`src/rtl/mgmt_phy_controller.sv`:
```
// mgmt_phy_controller: link bring-up FSM (comma hunt, detect, speed, advertise, configure, operational).
// Optional MGMT_PHY_CTRL_CONFIG_RETRY_LIMIT_EN: bound CONFIGURE timeouts to 8 before declaring link lost.
`default_nettype none

module mgmt_phy_controller #(
  parameter logic [3:0]  FRAME_LENGTH = 4'd15,
  parameter logic [15:0] TIMER_1MS    = 16'd60000
) (
  input  logic       clk,
  input  logic       reset,
  input  logic       aligned,
  input  logic       frame_crc_err,
  input  logic       crc_consec_loss,
  input  logic       unexpected_frame_error,
  input  logic       link_detect_locked,
  input  logic       detect_255_sent,
  input  logic       link_speed_locked,
  input  logic       link_speed_timeout,
  input  logic       advertise_locked,
  input  logic       accept_frm_recv,
  input  logic [3:0] tx_frm_offset,
  input  logic       change_freq_st,
  input  logic       pll_configuration_done,
  input  logic       local_software_reset,
  input  logic       remote_software_reset,
  input  logic       auto_move_config,
  input  logic       trigger_config_st,
  output logic       pll_reconfig,
  output logic       configure_send,
  output logic [3:0] link_state
);

  typedef enum logic [3:0] {
    ST_INIT              = 4'd0,
    ST_COMMA_HUNTING     = 4'd1,
    ST_DETECT            = 4'd2,
    ST_SPEED             = 4'd3,
    ST_SPEED_CHANGE      = 4'd4,
    ST_ADVERTISE         = 4'd5,
    ST_WAIT_IN_ADVERTISE = 4'd6,
    ST_CONFIGURE         = 4'd7,
    ST_OPERATIONAL       = 4'd8,
    ST_OPERATIONAL_RESET = 4'd9,
    ST_LINK_LOST         = 4'd10
  } state_t;

  state_t      state_q, state_d;
  logic [15:0] timer_q, timer_d;
  logic        pll_reconfig_q, configure_send_q;
  logic [3:0]  link_state_q;
  logic        err, fe, timer_done, timer_run;

`ifdef MGMT_PHY_CTRL_CONFIG_RETRY_LIMIT_EN
  logic [2:0]  retry_q, retry_d;
`endif

  assign err        = crc_consec_loss | (unexpected_frame_error & ~frame_crc_err);
  assign fe         = (tx_frm_offset == FRAME_LENGTH);
  assign timer_done = (timer_q >= TIMER_1MS);

  always_comb begin
    state_d   = state_q;
    timer_run = 1'b0;
`ifdef MGMT_PHY_CTRL_CONFIG_RETRY_LIMIT_EN
    retry_d   = retry_q;
`endif
    case (state_q)
      ST_INIT: if (pll_configuration_done) state_d = ST_COMMA_HUNTING;
      ST_COMMA_HUNTING: begin
        if (aligned) begin
          state_d = change_freq_st ? ST_ADVERTISE : ST_DETECT;
        end else if (change_freq_st) begin
          timer_run = 1'b1;
          if (timer_done) state_d = ST_LINK_LOST;
        end
      end
      ST_DETECT: begin
        if (err) state_d = ST_LINK_LOST;
        else if (link_detect_locked && detect_255_sent && fe) state_d = ST_SPEED;
      end
      ST_SPEED: begin
        if (err || link_speed_timeout) state_d = ST_LINK_LOST;
        else if (link_speed_locked && fe) state_d = ST_SPEED_CHANGE;
      end
      // The PLL wrapper resets this block once the new frequency is up.
      ST_SPEED_CHANGE: state_d = ST_SPEED_CHANGE;
      ST_ADVERTISE: begin
        timer_run = 1'b1;
        if (err) state_d = ST_LINK_LOST;
        else if (timer_done) begin
          if (!advertise_locked) state_d = ST_LINK_LOST;
          else if (!auto_move_config) state_d = ST_WAIT_IN_ADVERTISE;
          else if (fe) state_d = ST_CONFIGURE;
        end
      end
      ST_WAIT_IN_ADVERTISE: begin
        if (err) state_d = ST_LINK_LOST;
        else if (trigger_config_st && fe) state_d = ST_CONFIGURE;
      end
      ST_CONFIGURE: begin
        timer_run = 1'b1;
        if (err) state_d = ST_LINK_LOST;
        else if (accept_frm_recv) begin
          if (fe) state_d = ST_OPERATIONAL;
        end else if (timer_done && fe) begin
`ifdef MGMT_PHY_CTRL_CONFIG_RETRY_LIMIT_EN
          if (retry_q == 3'd7) begin
            state_d = ST_LINK_LOST;
          end else begin
            state_d = ST_ADVERTISE;
            retry_d = retry_q + 3'd1;
          end
`else
          state_d = ST_ADVERTISE;
`endif
        end
      end
      ST_OPERATIONAL: begin
        if (err) state_d = ST_LINK_LOST;
        else if (local_software_reset || remote_software_reset) state_d = ST_OPERATIONAL_RESET;
      end
      ST_OPERATIONAL_RESET: if (fe) state_d = ST_ADVERTISE;
      ST_LINK_LOST: state_d = ST_INIT;
      default: state_d = ST_INIT;
    endcase

`ifdef MGMT_PHY_CTRL_CONFIG_RETRY_LIMIT_EN
    if (state_d == ST_OPERATIONAL || state_d == ST_INIT) retry_d = 3'd0;
`endif

    // Timer restarts on every state change and saturates once done.
    if (!timer_run || state_d != state_q) timer_d = 16'd0;
    else if (timer_done) timer_d = timer_q;
    else timer_d = timer_q + 16'd1;
  end

  always_ff @(posedge clk or posedge reset) begin
    if (reset) begin
      state_q          <= ST_INIT;
      timer_q          <= 16'd0;
      pll_reconfig_q   <= 1'b0;
      configure_send_q <= 1'b0;
      link_state_q     <= 4'd0;
`ifdef MGMT_PHY_CTRL_CONFIG_RETRY_LIMIT_EN
      retry_q          <= 3'd0;
`endif
    end else begin
      state_q          <= state_d;
      timer_q          <= timer_d;
      pll_reconfig_q   <= (state_d == ST_INIT) || (state_d == ST_SPEED_CHANGE);
      configure_send_q <= (state_d == ST_CONFIGURE);
      link_state_q     <= state_d;
`ifdef MGMT_PHY_CTRL_CONFIG_RETRY_LIMIT_EN
      retry_q          <= retry_d;
`endif
    end
  end

  assign pll_reconfig   = pll_reconfig_q;
  assign configure_send = configure_send_q;
  assign link_state     = link_state_q;

endmodule

`default_nettype wire

```
`config.mk`:
```
export PLATFORM = asap7
export DESIGN_NAME = mgmt_phy_controller
export DESIGN_NICKNAME = d
export VERILOG_FILES = /design/src/rtl/mgmt_phy_controller.sv
export SDC_FILE = /design/constraint.sdc
export NUM_CORES = 1
export LEC_CHECK = 0
export BUFFER_PORTS_ARGS = -buffer_cell BUFx4_ASAP7_75t_R
export CELL_PAD_IN_SITES_DETAIL_PLACEMENT = 0
export CELL_PAD_IN_SITES_GLOBAL_PLACEMENT = 1
export CORE_MARGIN = 2
export CORE_UTILIZATION = 45
export CORNER = TC
export DETAILED_ROUTE_END_ITERATION = 6
export PLACE_DENSITY = 0.89
export SKIP_LAST_GASP = 1
export SYNTH_ARGS = -nofsm -noshare
export SYNTH_HDL_FRONTEND = slang
export SYNTH_SLANG_ARGS = --single-unit
```
`constraint.sdc`:
```
# times in ps, capacitances in fF
create_clock -name clk -period 440 [get_ports clk]
set_input_delay 132 -clock clk [delete_from_list [all_inputs] [get_ports clk]]
set_output_delay 132 -clock clk [all_outputs]
set_load 1 [all_outputs]
```
==> results of run 1 <==
==> stage by stage <==
| step | power, µW | util (%) | area, µm² | instances |
|---|---|---|---|---|
| floorplan | 141 | - | 24.4 | 196 |
| global placement | 159 | 56.6 | 28.3 | 271 |
| detailed placement | 158 | 56.6 | 28.3 | 271 |
| CTS | 182 | 57.0 | 28.5 | 274 |
| global route | 189 | 57.0 | 28.5 | 274 |
| finish | 181 | 57.0 | 28.5 | 274 |
==> worst min-delay path, cell delays in order (launching register included) <==
cell and delay [ps]:
DFFASRHQNx1 64, OAI21x1 10, AND2x2 19
==> registers in the layout, indices dropped and copies added (netlist names) <==
register        count
configure_send      1
link_state          4
pll_reconfig        1
timer_q            16
==> logic make-up after synthesis <==
| family | after synthesis | synth area share, % |
|---|---|---|
| compound gates | 40 | 19.9 |
| simple gates | 78 | 32.3 |
| buf+inv | 26 | 6.64 |
| other cells | 1 | 0.186 |
| xor+xnor | 8 | 5.46 |
| flops | 22 | 35.5 |
==> layer usage <==
metal  global-route usage, %  part of all wire [%]  vias to the layer above  wire length, µm
M7                         0                     0                        -                0
M6                         0                     0                        0                0
M5                      1.65                   4.4                        0               20
M4                      1.99                    13                       15               59
M3                      8.19                    44                      115              203
M2                      10.3                    38                      983              176
M1                         -                     -                      707                -
==> cells in the final DEF, fill, tap and decap left out, drive strengths merged <==
cell and count:
OA22 1, BUF 34, NOR2 3, NOR3 3, AOI21 1, OA211 6, OAI22 1, NAND2 8
AND2 12, AO21 10, OR4 6, INV 18, OA21 6, OR2 2, AND4 11, TIEHI 22
DFFASRHQN 22, NAND3 2, OA31 1, OAI21 7, XOR2 5, AO32 1, OR5 1, AO33 2
AO221 3, AND3 12, AOI221 1, XNOR2 3, OR3 18
==> final timing paths <==
| check | from | end | slack, ps | cells after the start |
|---|---|---|---|---|
| setup / recovery | timer_q[14] | timer_q[11] | 66 | 7 |
| hold / removal | timer_q[15] | timer_q[15] | 72 | 2 |
| setup reg to reg | timer_q[14] | timer_q[11] | 66 | 7 |
| hold reg to reg | timer_q[15] | timer_q[15] | 72 | 2 |
| max in group asynchronous | reset | timer_q[0] | 272 | 2 |
| min in group asynchronous | reset | link_state[0] | 132 | 2 |
==> layout make-up <==
cell class	count	area, µm²
Timing Repair Buffer	31	3.11
Tie cell	22	0.962
Sequential cell	22	8.34
Fill cell	297	21.5
Tap cell	52	1.52
Clock buffer	3	0.219
Inverter	18	0.831
Multi-Input combinational cell	126	13.5
==> power by group through the flow <==
stage,clock network [µW],registers [µW],logic [µW]
final,23.6,52.6,105
after global placement,0,54.0,105
after floorplan,0,50.0,90.9
after CTS,24.3,52.6,105
after global routing,26.0,52.9,110
after detailed placement,0,53.8,105
==> results.ini, run 1 <==
[outcome]
status = finished clean

[place]
pre_cts_slack_ps = 30.1
place_congestion = 0.544
hpwl_um = 369
port_buffers = 27

[power_and_ir_drop]
switchingPower_uw = 78.2
p_sw_share_pct = 43.1
p_comb_share_pct = 57.9
cellInternalPower_uw = 103
ir_drop_mv = 1.81
p_clk_share_pct = 13.0
power_leakage_uw = 0.0219
p_seq_share_pct = 29.0
p_per_area_nw_per_um2 = 6360

[logic_synthesis]
synth_area_um2 = 23.5
ys_types = 34
avgSynthCellArea_um2 = 0.134
ys_async_sr_fraction_pct = 100
synth_cells = 175
synth.most_common_cell = DFFASRHQNx1
synth.top_cells.by_count = 22 x DFFASRHQNx1, 18 x OR3x1, 15 x INVx1, 12 x AND2x2
ys_ff_latch = 22
synth_top_area_share_pct = 35.5
ys_warn_count = 1
yosys.area.top_type = DFFASRHQNx1
synth_ff_type = DFFASRHQNx1
synthTopCellsByArea = DFFASRHQNx1 36%, OR3x1 6.7%, AND4x1 4.8%
synth_seq_area_share_pct = 35.5

[route]
drc = 0
wl_per_cell_um = 1.68
drt_iter0_markers = 58
dr.pass1.iters = 3
ant_nets = 0
route.vias.total = 1820
routed_wl_um = 459
via_per_inst = 6.64

[global_route]
first_global_vias = 1669
overflow = 0
grtUsageTotal_pct = 4.51
grt_pass1_wl_um = 752
grt_max_degree = 23

[worst_setup_path]
worstPathMaxFanout = 16
path_buf_inv = 0
crit_family = simple AND/OR/NAND/NOR gates
crit_chain = OR3x1 -> OR5x1 -> OAI21x1 -> OA22x2 -> AND4x1 -> OA21x2 -> AND3x1
cp_slowest_cell = DFFASRHQNx1
worstSetupPathType = flip-flop to flip-flop
start_kind = flip-flop
arrival_ps = 404
worstPathRequired_ps = 470
critical-path-max-stage-delay_ps = 77
crit_path_end_kind = flip-flop

[floorplan]
core_region_area_um2 = 50.0
rows = 26
dieHeight_um = 11.2
io-pin-count = 28
initial_utilization_pct = 46.9
die_area_um2 = 126
die_width_um = 11.2

[timing]
grt_setup_unrepaired = false
fin_skew_ps = 4.69
setup_ws_ps = 66.1
holdWs_ps = 71.9
fin_crit_sh_pct = 85.0
finalSetupTns_ps = 0
drv_slew = 0
final.min_clock_period_ps = 374
slew-limit-headroom_pct = 41.3
hold_violations = 0
tightest_slew_ps = 188
finalSetupViolations = 0
fmax_ghz = 2.67

[cts]
hold_buffers = 0
cts.sinks = 22
clk_latency_ps = 47
clk_path_buf_depth = 2
cts_tree = built
clk_pin_slew_ps = 35
cts_root_buffer = BUFx2
postCtsSetupBuffers = 0
ctsHtreeMaxLevel = 1
cts_resized = 0
numCtsBuffers = 3

[run]
cap_violations = 0

[finish]
n_antenna_cell = 0
drive_above_1_share_pct = 34.2
fin_nets = 246
area_delta_synth_final_pct = 21.4

[hold_path]
hp-class = flip-flop to flip-flop

Power figures use the tool's default switching activity.
==> run 2, diff against run 1 <==
--- a/config.mk
+++ b/config.mk
@@ -5,14 +5,15 @@
 export SDC_FILE = /design/constraint.sdc
 export NUM_CORES = 1
 export LEC_CHECK = 0
+export ABC_AREA = 1
 export BUFFER_PORTS_ARGS = -buffer_cell BUFx4_ASAP7_75t_R
 export CELL_PAD_IN_SITES_DETAIL_PLACEMENT = 0
 export CELL_PAD_IN_SITES_GLOBAL_PLACEMENT = 1
 export CORE_MARGIN = 2
-export CORE_UTILIZATION = 45
+export CORE_UTILIZATION = 42
 export CORNER = TC
 export DETAILED_ROUTE_END_ITERATION = 6
-export PLACE_DENSITY = 0.89
+export PLACE_DENSITY = 0.86
 export SKIP_LAST_GASP = 1
 export SYNTH_ARGS = -nofsm -noshare
 export SYNTH_HDL_FRONTEND = slang
==> constraint.sdc (replaced) <==
# times in ps, capacitances in fF
create_clock -name clk -period 325 [get_ports clk]
set_input_delay 97.5 -clock clk [delete_from_list [all_inputs] [get_ports clk]]
set_output_delay 97.5 -clock clk [all_outputs]
set_load 1 [all_outputs]
==> results.ini, run 2 <==
[timing]
slew-limit-headroom_pct = 44.2  ; +2.9 points
final.min_clock_period_ps = 327  ; -47.2 ps
fin_crit_sh_pct = 101  ; +16 points
hold_violations = 0  ; unchanged
grt_setup_unrepaired = true
holdWs_ps = 80.8  ; +8.89 ps
fmax_ghz = 3.06  ; +14%
drv_slew = 0  ; unchanged
fin_skew_ps = 4.92  ; +0.230 ps
finalSetupViolations = 3  ; +3
tightest_slew_ps = 178  ; -9.43 ps
setup_ws_ps = -1.71  ; -67.8 ps

[worst_setup_path]
arrival_ps = 359  ; -45 ps
r2r-start = timer_q[12]
critical-path-max-stage-delay_ps = 83  ; +6 ps
crit_family = simple AND/OR/NAND/NOR gates
start_kind = flip-flop
worstPathMaxFanout = 3  ; -13
worst-r2r-cell-count = 11  ; +4
cp_slowest_cell = DFFASRHQNx1
worstPathRequired_ps = 357  ; -113 ps
crit_top_cell = NOR2x1
r2r-end = timer_q[15]
crit_path_end_kind = flip-flop
regToRegSetupSlack_ps = -2  ; -68 ps
crit_chain = NAND2x2 -> INVx2 -> NAND2x1 -> NOR2x1 -> NOR2x2 -> BUFx6f -> AND4x1 -> AND3x1 -> AND2x2 -> NOR2x1 -> NOR2x1
worstSetupPathType = flip-flop to flip-flop
path_buf_inv = 2  ; +2

[outcome]
status = finished with violations
failed_checks = negative setup slack

[logic_synthesis]
ys_types = 31  ; -8.8%
synth.most_common_cell = INVx1
synth_area_um2 = 30.6  ; +30%
yosys.area_share.adder_pct = 0  ; unchanged
synth_top_area_share_pct = 27.2  ; -8.3 points
synthTopCellsByArea = DFFASRHQNx1 27%, NOR2x2 9.0%, NAND2x1 6.9%
ys_warn_count = 1  ; unchanged
yosys.area_share.simple_pct = 43.2  ; +11 points
synth_comb_area_leader = simple AND/OR/NAND/NOR gates
synth.top_cells.by_count = 43 x INVx1, 24 x NAND2x1, 22 x DFFASRHQNx1, 19 x NOR2x1, 19 x NOR2x2
ys_ff_latch = 22  ; unchanged
ys_async_sr_fraction_pct = 100  ; unchanged
synth_cells = 241  ; +38%
synth_seq_area_share_pct = 27.2  ; -8.3 points
yosys.area.top_type = DFFASRHQNx1
synth_ff_type = DFFASRHQNx1
avgSynthCellArea_um2 = 0.127  ; -5.3%
synth_compound_area_share_pct = 12.2  ; -7.7 points
synth_xor_area_share_pct = 5.23  ; -0.23 points

[hold_path]
hold_end = timer_q[1]
worstHoldStart = timer_q[1]
hp-class = flip-flop to flip-flop
whs_path_depth = 2  ; unchanged

[cts]
cts_root_buffer = BUFx2
cts_tree = built
clk_pin_slew_ps = 39  ; +4 ps
ctsHtreeMaxLevel = 1  ; unchanged
hold_buffers = 0  ; unchanged
cts.sinks = 22  ; unchanged
clk_latency_ps = 49  ; +2 ps
clk_path_buf_depth = 2  ; unchanged
numCtsBuffers = 3  ; unchanged

[floorplan]
rows = 31  ; +19%
die_area_um2 = 157  ; +25%
core_region_area_um2 = 71.0  ; +42%
die_width_um = 12.5  ; +12%
io-pin-count = 28  ; unchanged
initial_utilization_pct = 43.2  ; -3.8 points
dieHeight_um = 12.5  ; +12%

[finish]
n_antenna_cell = 0  ; unchanged
final_common_cell = INVx1
stdcell_area_um2 = 39.4  ; +38%
drive_above_1_share_pct = 42.6  ; +8.4 points
largest_reg_flops = 16  ; unchanged
fin_nets = 349  ; +42%
layout.cells.most_common_list = 40 x INVx1, 34 x BUFx3, 27 x BUFx4
area_delta_synth_final_pct = 28.5
regMostFlops = timer_q

[place]
port_buffers = 27  ; unchanged
hpwl_um = 479  ; +30%
place_congestion = 0.585  ; +7.5%
dpl_cell_area_um2 = 38.3  ; +35%
pre_cts_slack_ps = -32.3  ; -62.4 ps

[route]
wl_per_cell_um = 1.42  ; -15%
drt_iter0_markers = 28  ; -52%
ant_nets = 0  ; unchanged
routed_wl_um = 550  ; +20%
drc = 0  ; unchanged
dr.pass1.iters = 2  ; -1
route.vias.total = 2120  ; +16%
via_per_inst = 5.46  ; -18%

[global_route]
overflow = 0  ; unchanged
first_global_vias = 2058  ; +23%
grt_max_degree = 23  ; unchanged
grtUsageTotal_pct = 4.35  ; -0.15 points
grt_pass1_wl_um = 935  ; +24%

[run]
cap_violations = 0  ; unchanged

[power_and_ir_drop]
p_per_area_nw_per_um2 = 9020  ; +42%
power_leakage_uw = 0.0342  ; +56%
ir_drop_mv = 3.66  ; +100%

==> run 2: changes by cell type in the layout (fill, tap and decap cells not counted), moves of 15 or more <==
cell,delta
BUFx3,+30
INVx1,+25
NOR2x2,+21
AOI21x1,+15
==> run 2: stage by stage <==
stage | power, µW | util [%] | TNS, ps | std cells
2_1_floorplan | 274 | - | -302 | 262
3_3_place_gp | 316 | 54.0 | -458 | 378
3_5_place_dp | 317 | 54.0 | -498 | 378
4_1_cts | 352 | 54.8 | 0 | 385
5_1_grt | 371 | 55.5 | -143 | 388
6_report | 355 | 55.5 | -2.75 | 388
==> run 2: cells by family after synthesis <==
| group | Yosys count |
|---|---|
| other cells | 1 |
| buf+inv | 54 |
| flops | 22 |
| compound gates | 33 |
| xor+xnor | 10 |
| simple gates | 121 |
==> run 2: how the worst max path moves through the flow <==
stage                startpoint           to  slack, ps  depth (start not counted)
6_report            timer_q[12]  timer_q[15]         -2                         11
5_1_grt             timer_q[12]  timer_q[15]        -14                         11
4_1_cts             timer_q[12]  timer_q[15]        0.2                         11
3_5_place_dp   tx_frm_offset[3]  timer_q[14]        -32                         13
3_3_place_gp   tx_frm_offset[3]  timer_q[14]        -28                         13
2_1_floorplan  tx_frm_offset[3]  timer_q[10]        -31                         12
==> run 2: area by class of cell <==
class,instances,area (µm²)
inverter,48,2.45
tap,62,1.81
clock inverter,1,0.0729
multi-input combinational,164,19.1
timing repair buffer,66,6.46
clock buffer,3,0.219
sequential,22,8.34
fill,408,31.6
tie,22,0.962
==> run 2: power by group <==
group	switching (µW)	total, µW	internal [µW]
Combinational	136	252	115
Sequential	5.48	67.7	62.2
Clock	25.0	35.9	10.9
Total	167	355	188
==> run 2: timing repair <==
action / in CTS / in global routing
cloned: 0 / 0
setup buffers: 3 / 3
gates resized for setup: 1 / 3
pin swaps: 3 / 12
endpoints found under the setup margin: 2 / 18
==> run 2: worst register-to-register path: stages, from the launching register on <==
cell	delay (ps)
DFFASRHQNx1	83
NAND2x2	30
INVx2	11
NAND2x1	12
NOR2x1	23
NOR2x2	20
BUFx6f	20
AND4x1	32
AND3x1	30
AND2x2	24
NOR2x1	12
NOR2x1	12
==> run 2: layer usage <==
layer  GRT usage [%]  routed length [µm]  vias to the layer above  share of wire [%]
M1                 -                   -                      890                  -
M2              9.93                 220                     1129                 40
M3              9.00                 277                       82                 50
M4             0.838                  32                       19                5.8
M5              1.19                  20                        0                3.6
M6                 0                   0                        0                  0
M7                 0                   0                        -                  0
==> run 3, diff against run 2 <==
--- a/config.mk
+++ b/config.mk
@@ -5,12 +5,11 @@
 export SDC_FILE = /design/constraint.sdc
 export NUM_CORES = 1
 export LEC_CHECK = 0
-export ABC_AREA = 1
 export BUFFER_PORTS_ARGS = -buffer_cell BUFx4_ASAP7_75t_R
-export CELL_PAD_IN_SITES_DETAIL_PLACEMENT = 0
-export CELL_PAD_IN_SITES_GLOBAL_PLACEMENT = 1
+export CELL_PAD_IN_SITES_DETAIL_PLACEMENT = 2
+export CELL_PAD_IN_SITES_GLOBAL_PLACEMENT = 2
 export CORE_MARGIN = 2
-export CORE_UTILIZATION = 42
+export CORE_UTILIZATION = 34
 export CORNER = TC
 export DETAILED_ROUTE_END_ITERATION = 6
 export PLACE_DENSITY = 0.86
==> results.ini, run 3 (synthesis gave the netlist of run 1 again) <==
[outcome]
status = finished with violations
failed_checks = negative setup slack

[global_route]
overflow = 0  ; unchanged
grt_pass1_wl_mm = 1.06  ; +13%
grt_max_degree = 23  ; unchanged
grtUsageTotal_pct = 5.39  ; +1.0 points
first_global_vias = 2092  ; +1.7%

[worst_setup_path]
cp_slowest_cell = DFFASRHQNx1
crit_chain = OR3x1 -> OR5x1 -> OA21x2 -> NOR3x1 -> OA31x2 -> OA21x2 -> BUFx6f -> AND3x1
crit_path_end_kind = flip-flop
worstPathRequired_ps = 359  ; about the same
critPathLaunch = timer_q[15]
path_buf_inv = 1  ; -1
crit_top_cell = OA21x2
start_kind = flip-flop
worstSetupPathType = flip-flop to flip-flop
crit_family = simple AND/OR/NAND/NOR gates
arrival_ps = 375  ; +16 ps
r2r-start = timer_q[15]
worstPathMaxFanout = 7  ; +4
critical-path-max-stage-delay_ps = 68  ; -15 ps
worst-r2r-cell-count = 8  ; -3
cp.depth = 8  ; -3

[route]
drc = 0  ; unchanged
dr.pass1.iters = 4  ; +2
route.vias.total = 2126  ; +0.28%
ant_nets = 0  ; unchanged
wl_per_cell_um = 2.16  ; +52%
m3WireLength_um = 377  ; +36%
drt_iter0_markers = 68  ; +140%
wl_m2_um = 270  ; +23%
dr_wl_m4_um = 53  ; +66%
routed_wl_um = 723  ; +31%
via_per_inst = 6.35  ; +16%

[timing]
grt_setup_unrepaired = true
holdWs_ps = 84.6  ; +3.80 ps
fin_crit_sh_pct = 105  ; +4.6 points
tightest_slew_ps = 186  ; +7.78 ps
slew-limit-headroom_pct = 41.8  ; -2.4 points
hold_violations = 0  ; unchanged
fmax_ghz = 2.93  ; -4.4%
fin_skew_ps = 5.76  ; +0.832 ps
drv_slew = 0  ; unchanged
final.min_clock_period_ps = 342  ; +15.0 ps
setup_ws_ps = -16.7  ; -15.0 ps
finalSetupViolations = 17  ; +14

[place]
port_buffers = 27  ; unchanged
place_congestion = 0.554  ; -5.3%
hpwl_um = 542  ; +13%
dpl_cell_area_um2 = 32.6  ; -15%

[finish]
fill_cells = 450  ; +10%
n_antenna_cell = 0  ; unchanged
fin_nets = 299  ; -14%
largest_reg_flops = 16  ; unchanged
area_delta_synth_final_pct = 43.6
layout.cells.most_common_list = 50 x BUFx3, 27 x BUFx4, 22 x DFFASRHQNx1, 22 x TIEHIx1, 18 x OR3x1
final_common_cell = BUFx3
regMostFlops = timer_q
stdcell_area_um2 = 33.7  ; -14%
drive_above_1_share_pct = 46.9  ; +4.3 points

[cts]
ctsHtreeMaxLevel = 1  ; unchanged
clk_latency_ps = 50  ; about the same
clk_pin_slew_ps = 39  ; about the same
numCtsBuffers = 3  ; unchanged
clk_path_buf_depth = 2  ; unchanged
cts.sinks = 22  ; unchanged
cts_tree = built
cts_root_buffer = BUFx2

[floorplan]
rows = 30  ; -3.2%
io-pin-count = 28  ; unchanged
die_width_um = 12.3  ; -1.8%
dieHeight_um = 12.3  ; -1.8%
initial_utilization_pct = 35.3  ; -7.9 points
die_area_um2 = 152  ; -3.6%
core_region_area_um2 = 66.5  ; -6.3%

[hold_path]
whs_path_depth = 3  ; +1
hp-class = flip-flop to flip-flop
worstHoldStart = timer_q[3]

[power_and_ir_drop]
ir_drop_mv = 1.67  ; -54%
power_leakage_uw = 0.0328  ; -4.3%
p_per_area_nw_per_um2 = 8230  ; -8.7%

[run]
cap_violations = 0  ; unchanged

-- run 3: cell count changes in the layout (fill, tap and decap cells not counted), moves of 5 or more --
| cell | delta |
|---|---|
| OA211x2 | +5 |
| NOR2x1 | -14 |
| NAND2x1 | -14 |
| OR3x1 | +14 |
| AO21x1 | +7 |
| AOI21x1 | -15 |
| NOR2x2 | -21 |
| NAND2x2 | -6 |
| AND4x1 | +9 |
| AND2x4 | -5 |
| NOR3x1 | -8 |
| BUFx3 | +16 |
| INVx1 | -25 |
-- run 3: layout make-up --
type	instances	area, µm²	share of cell area, %
clock buffer	3	0.219	0.649
multi-input combinational	126	13.5	40.2
tie	22	0.962	2.85
inverter	18	0.831	2.46
sequential	22	8.34	24.7
timing repair buffer	84	8.08	24.0
tap	60	1.75	5.19
-- run 3: per-stage QoR --
step	setup WS [ps]	util (%)	setup TNS (ps)	power, µW	cells
final	-16.7	50.7	-200	278	335
after CTS	-11.8	49.9	-127	274	329
after detailed placement	-46.1	49.0	-716	241	321
after global routing	-24.0	50.7	-334	289	335
after global placement	-35.9	49.0	-591	238	321
after floorplan	-19.5	-	-180	191	196
-- run 3: worst register-to-register path: stages (launching register included) --
cell	delay [ps]
DFFASRHQNx1	68
OR3x1	36
OR5x1	54
OA21x2	40
NOR3x1	24
OA31x2	30
OA21x2	28
BUFx6f	22
AND3x1	26
-- run 3: worst paths after layout --
path                                    end  slack, ps
worst max-delay path             timer_q[3]        -17
worst min-delay path             timer_q[3]         85
worst max register to register   timer_q[3]        -17
worst min register to register   timer_q[3]         85
max in group asynchronous        timer_q[2]        194
min in group asynchronous       timer_q[11]         97
-- run 3: metal layers --
layer / GRT usage, % / part of all wire [%] / vias to the layer above
M1: - / - / 813
M2: 11.8 / 37 / 1198
M3: 11.1 / 52 / 99
M4: 1.69 / 7.3 / 16
M5: 1.49 / 2.9 / 0
M6: 0 / 0 / 0
M7: 0 / 0 / -
-- run 3: what timing repair did --
action,in CTS,in global routing
resized for setup,0,0
pin swaps,11,2
setup buffers,4,6
cloned,1,0
hold buffers,0,0
setup endpoints to repair,17,17
-- run 3: power by group --
part | internal (µW) | total (µW) | switching (µW)
logic | 87.0 | 173 | 86.0
clock network | 9.69 | 33.8 | 24.1
registers | 61.5 | 70.8 | 9.27
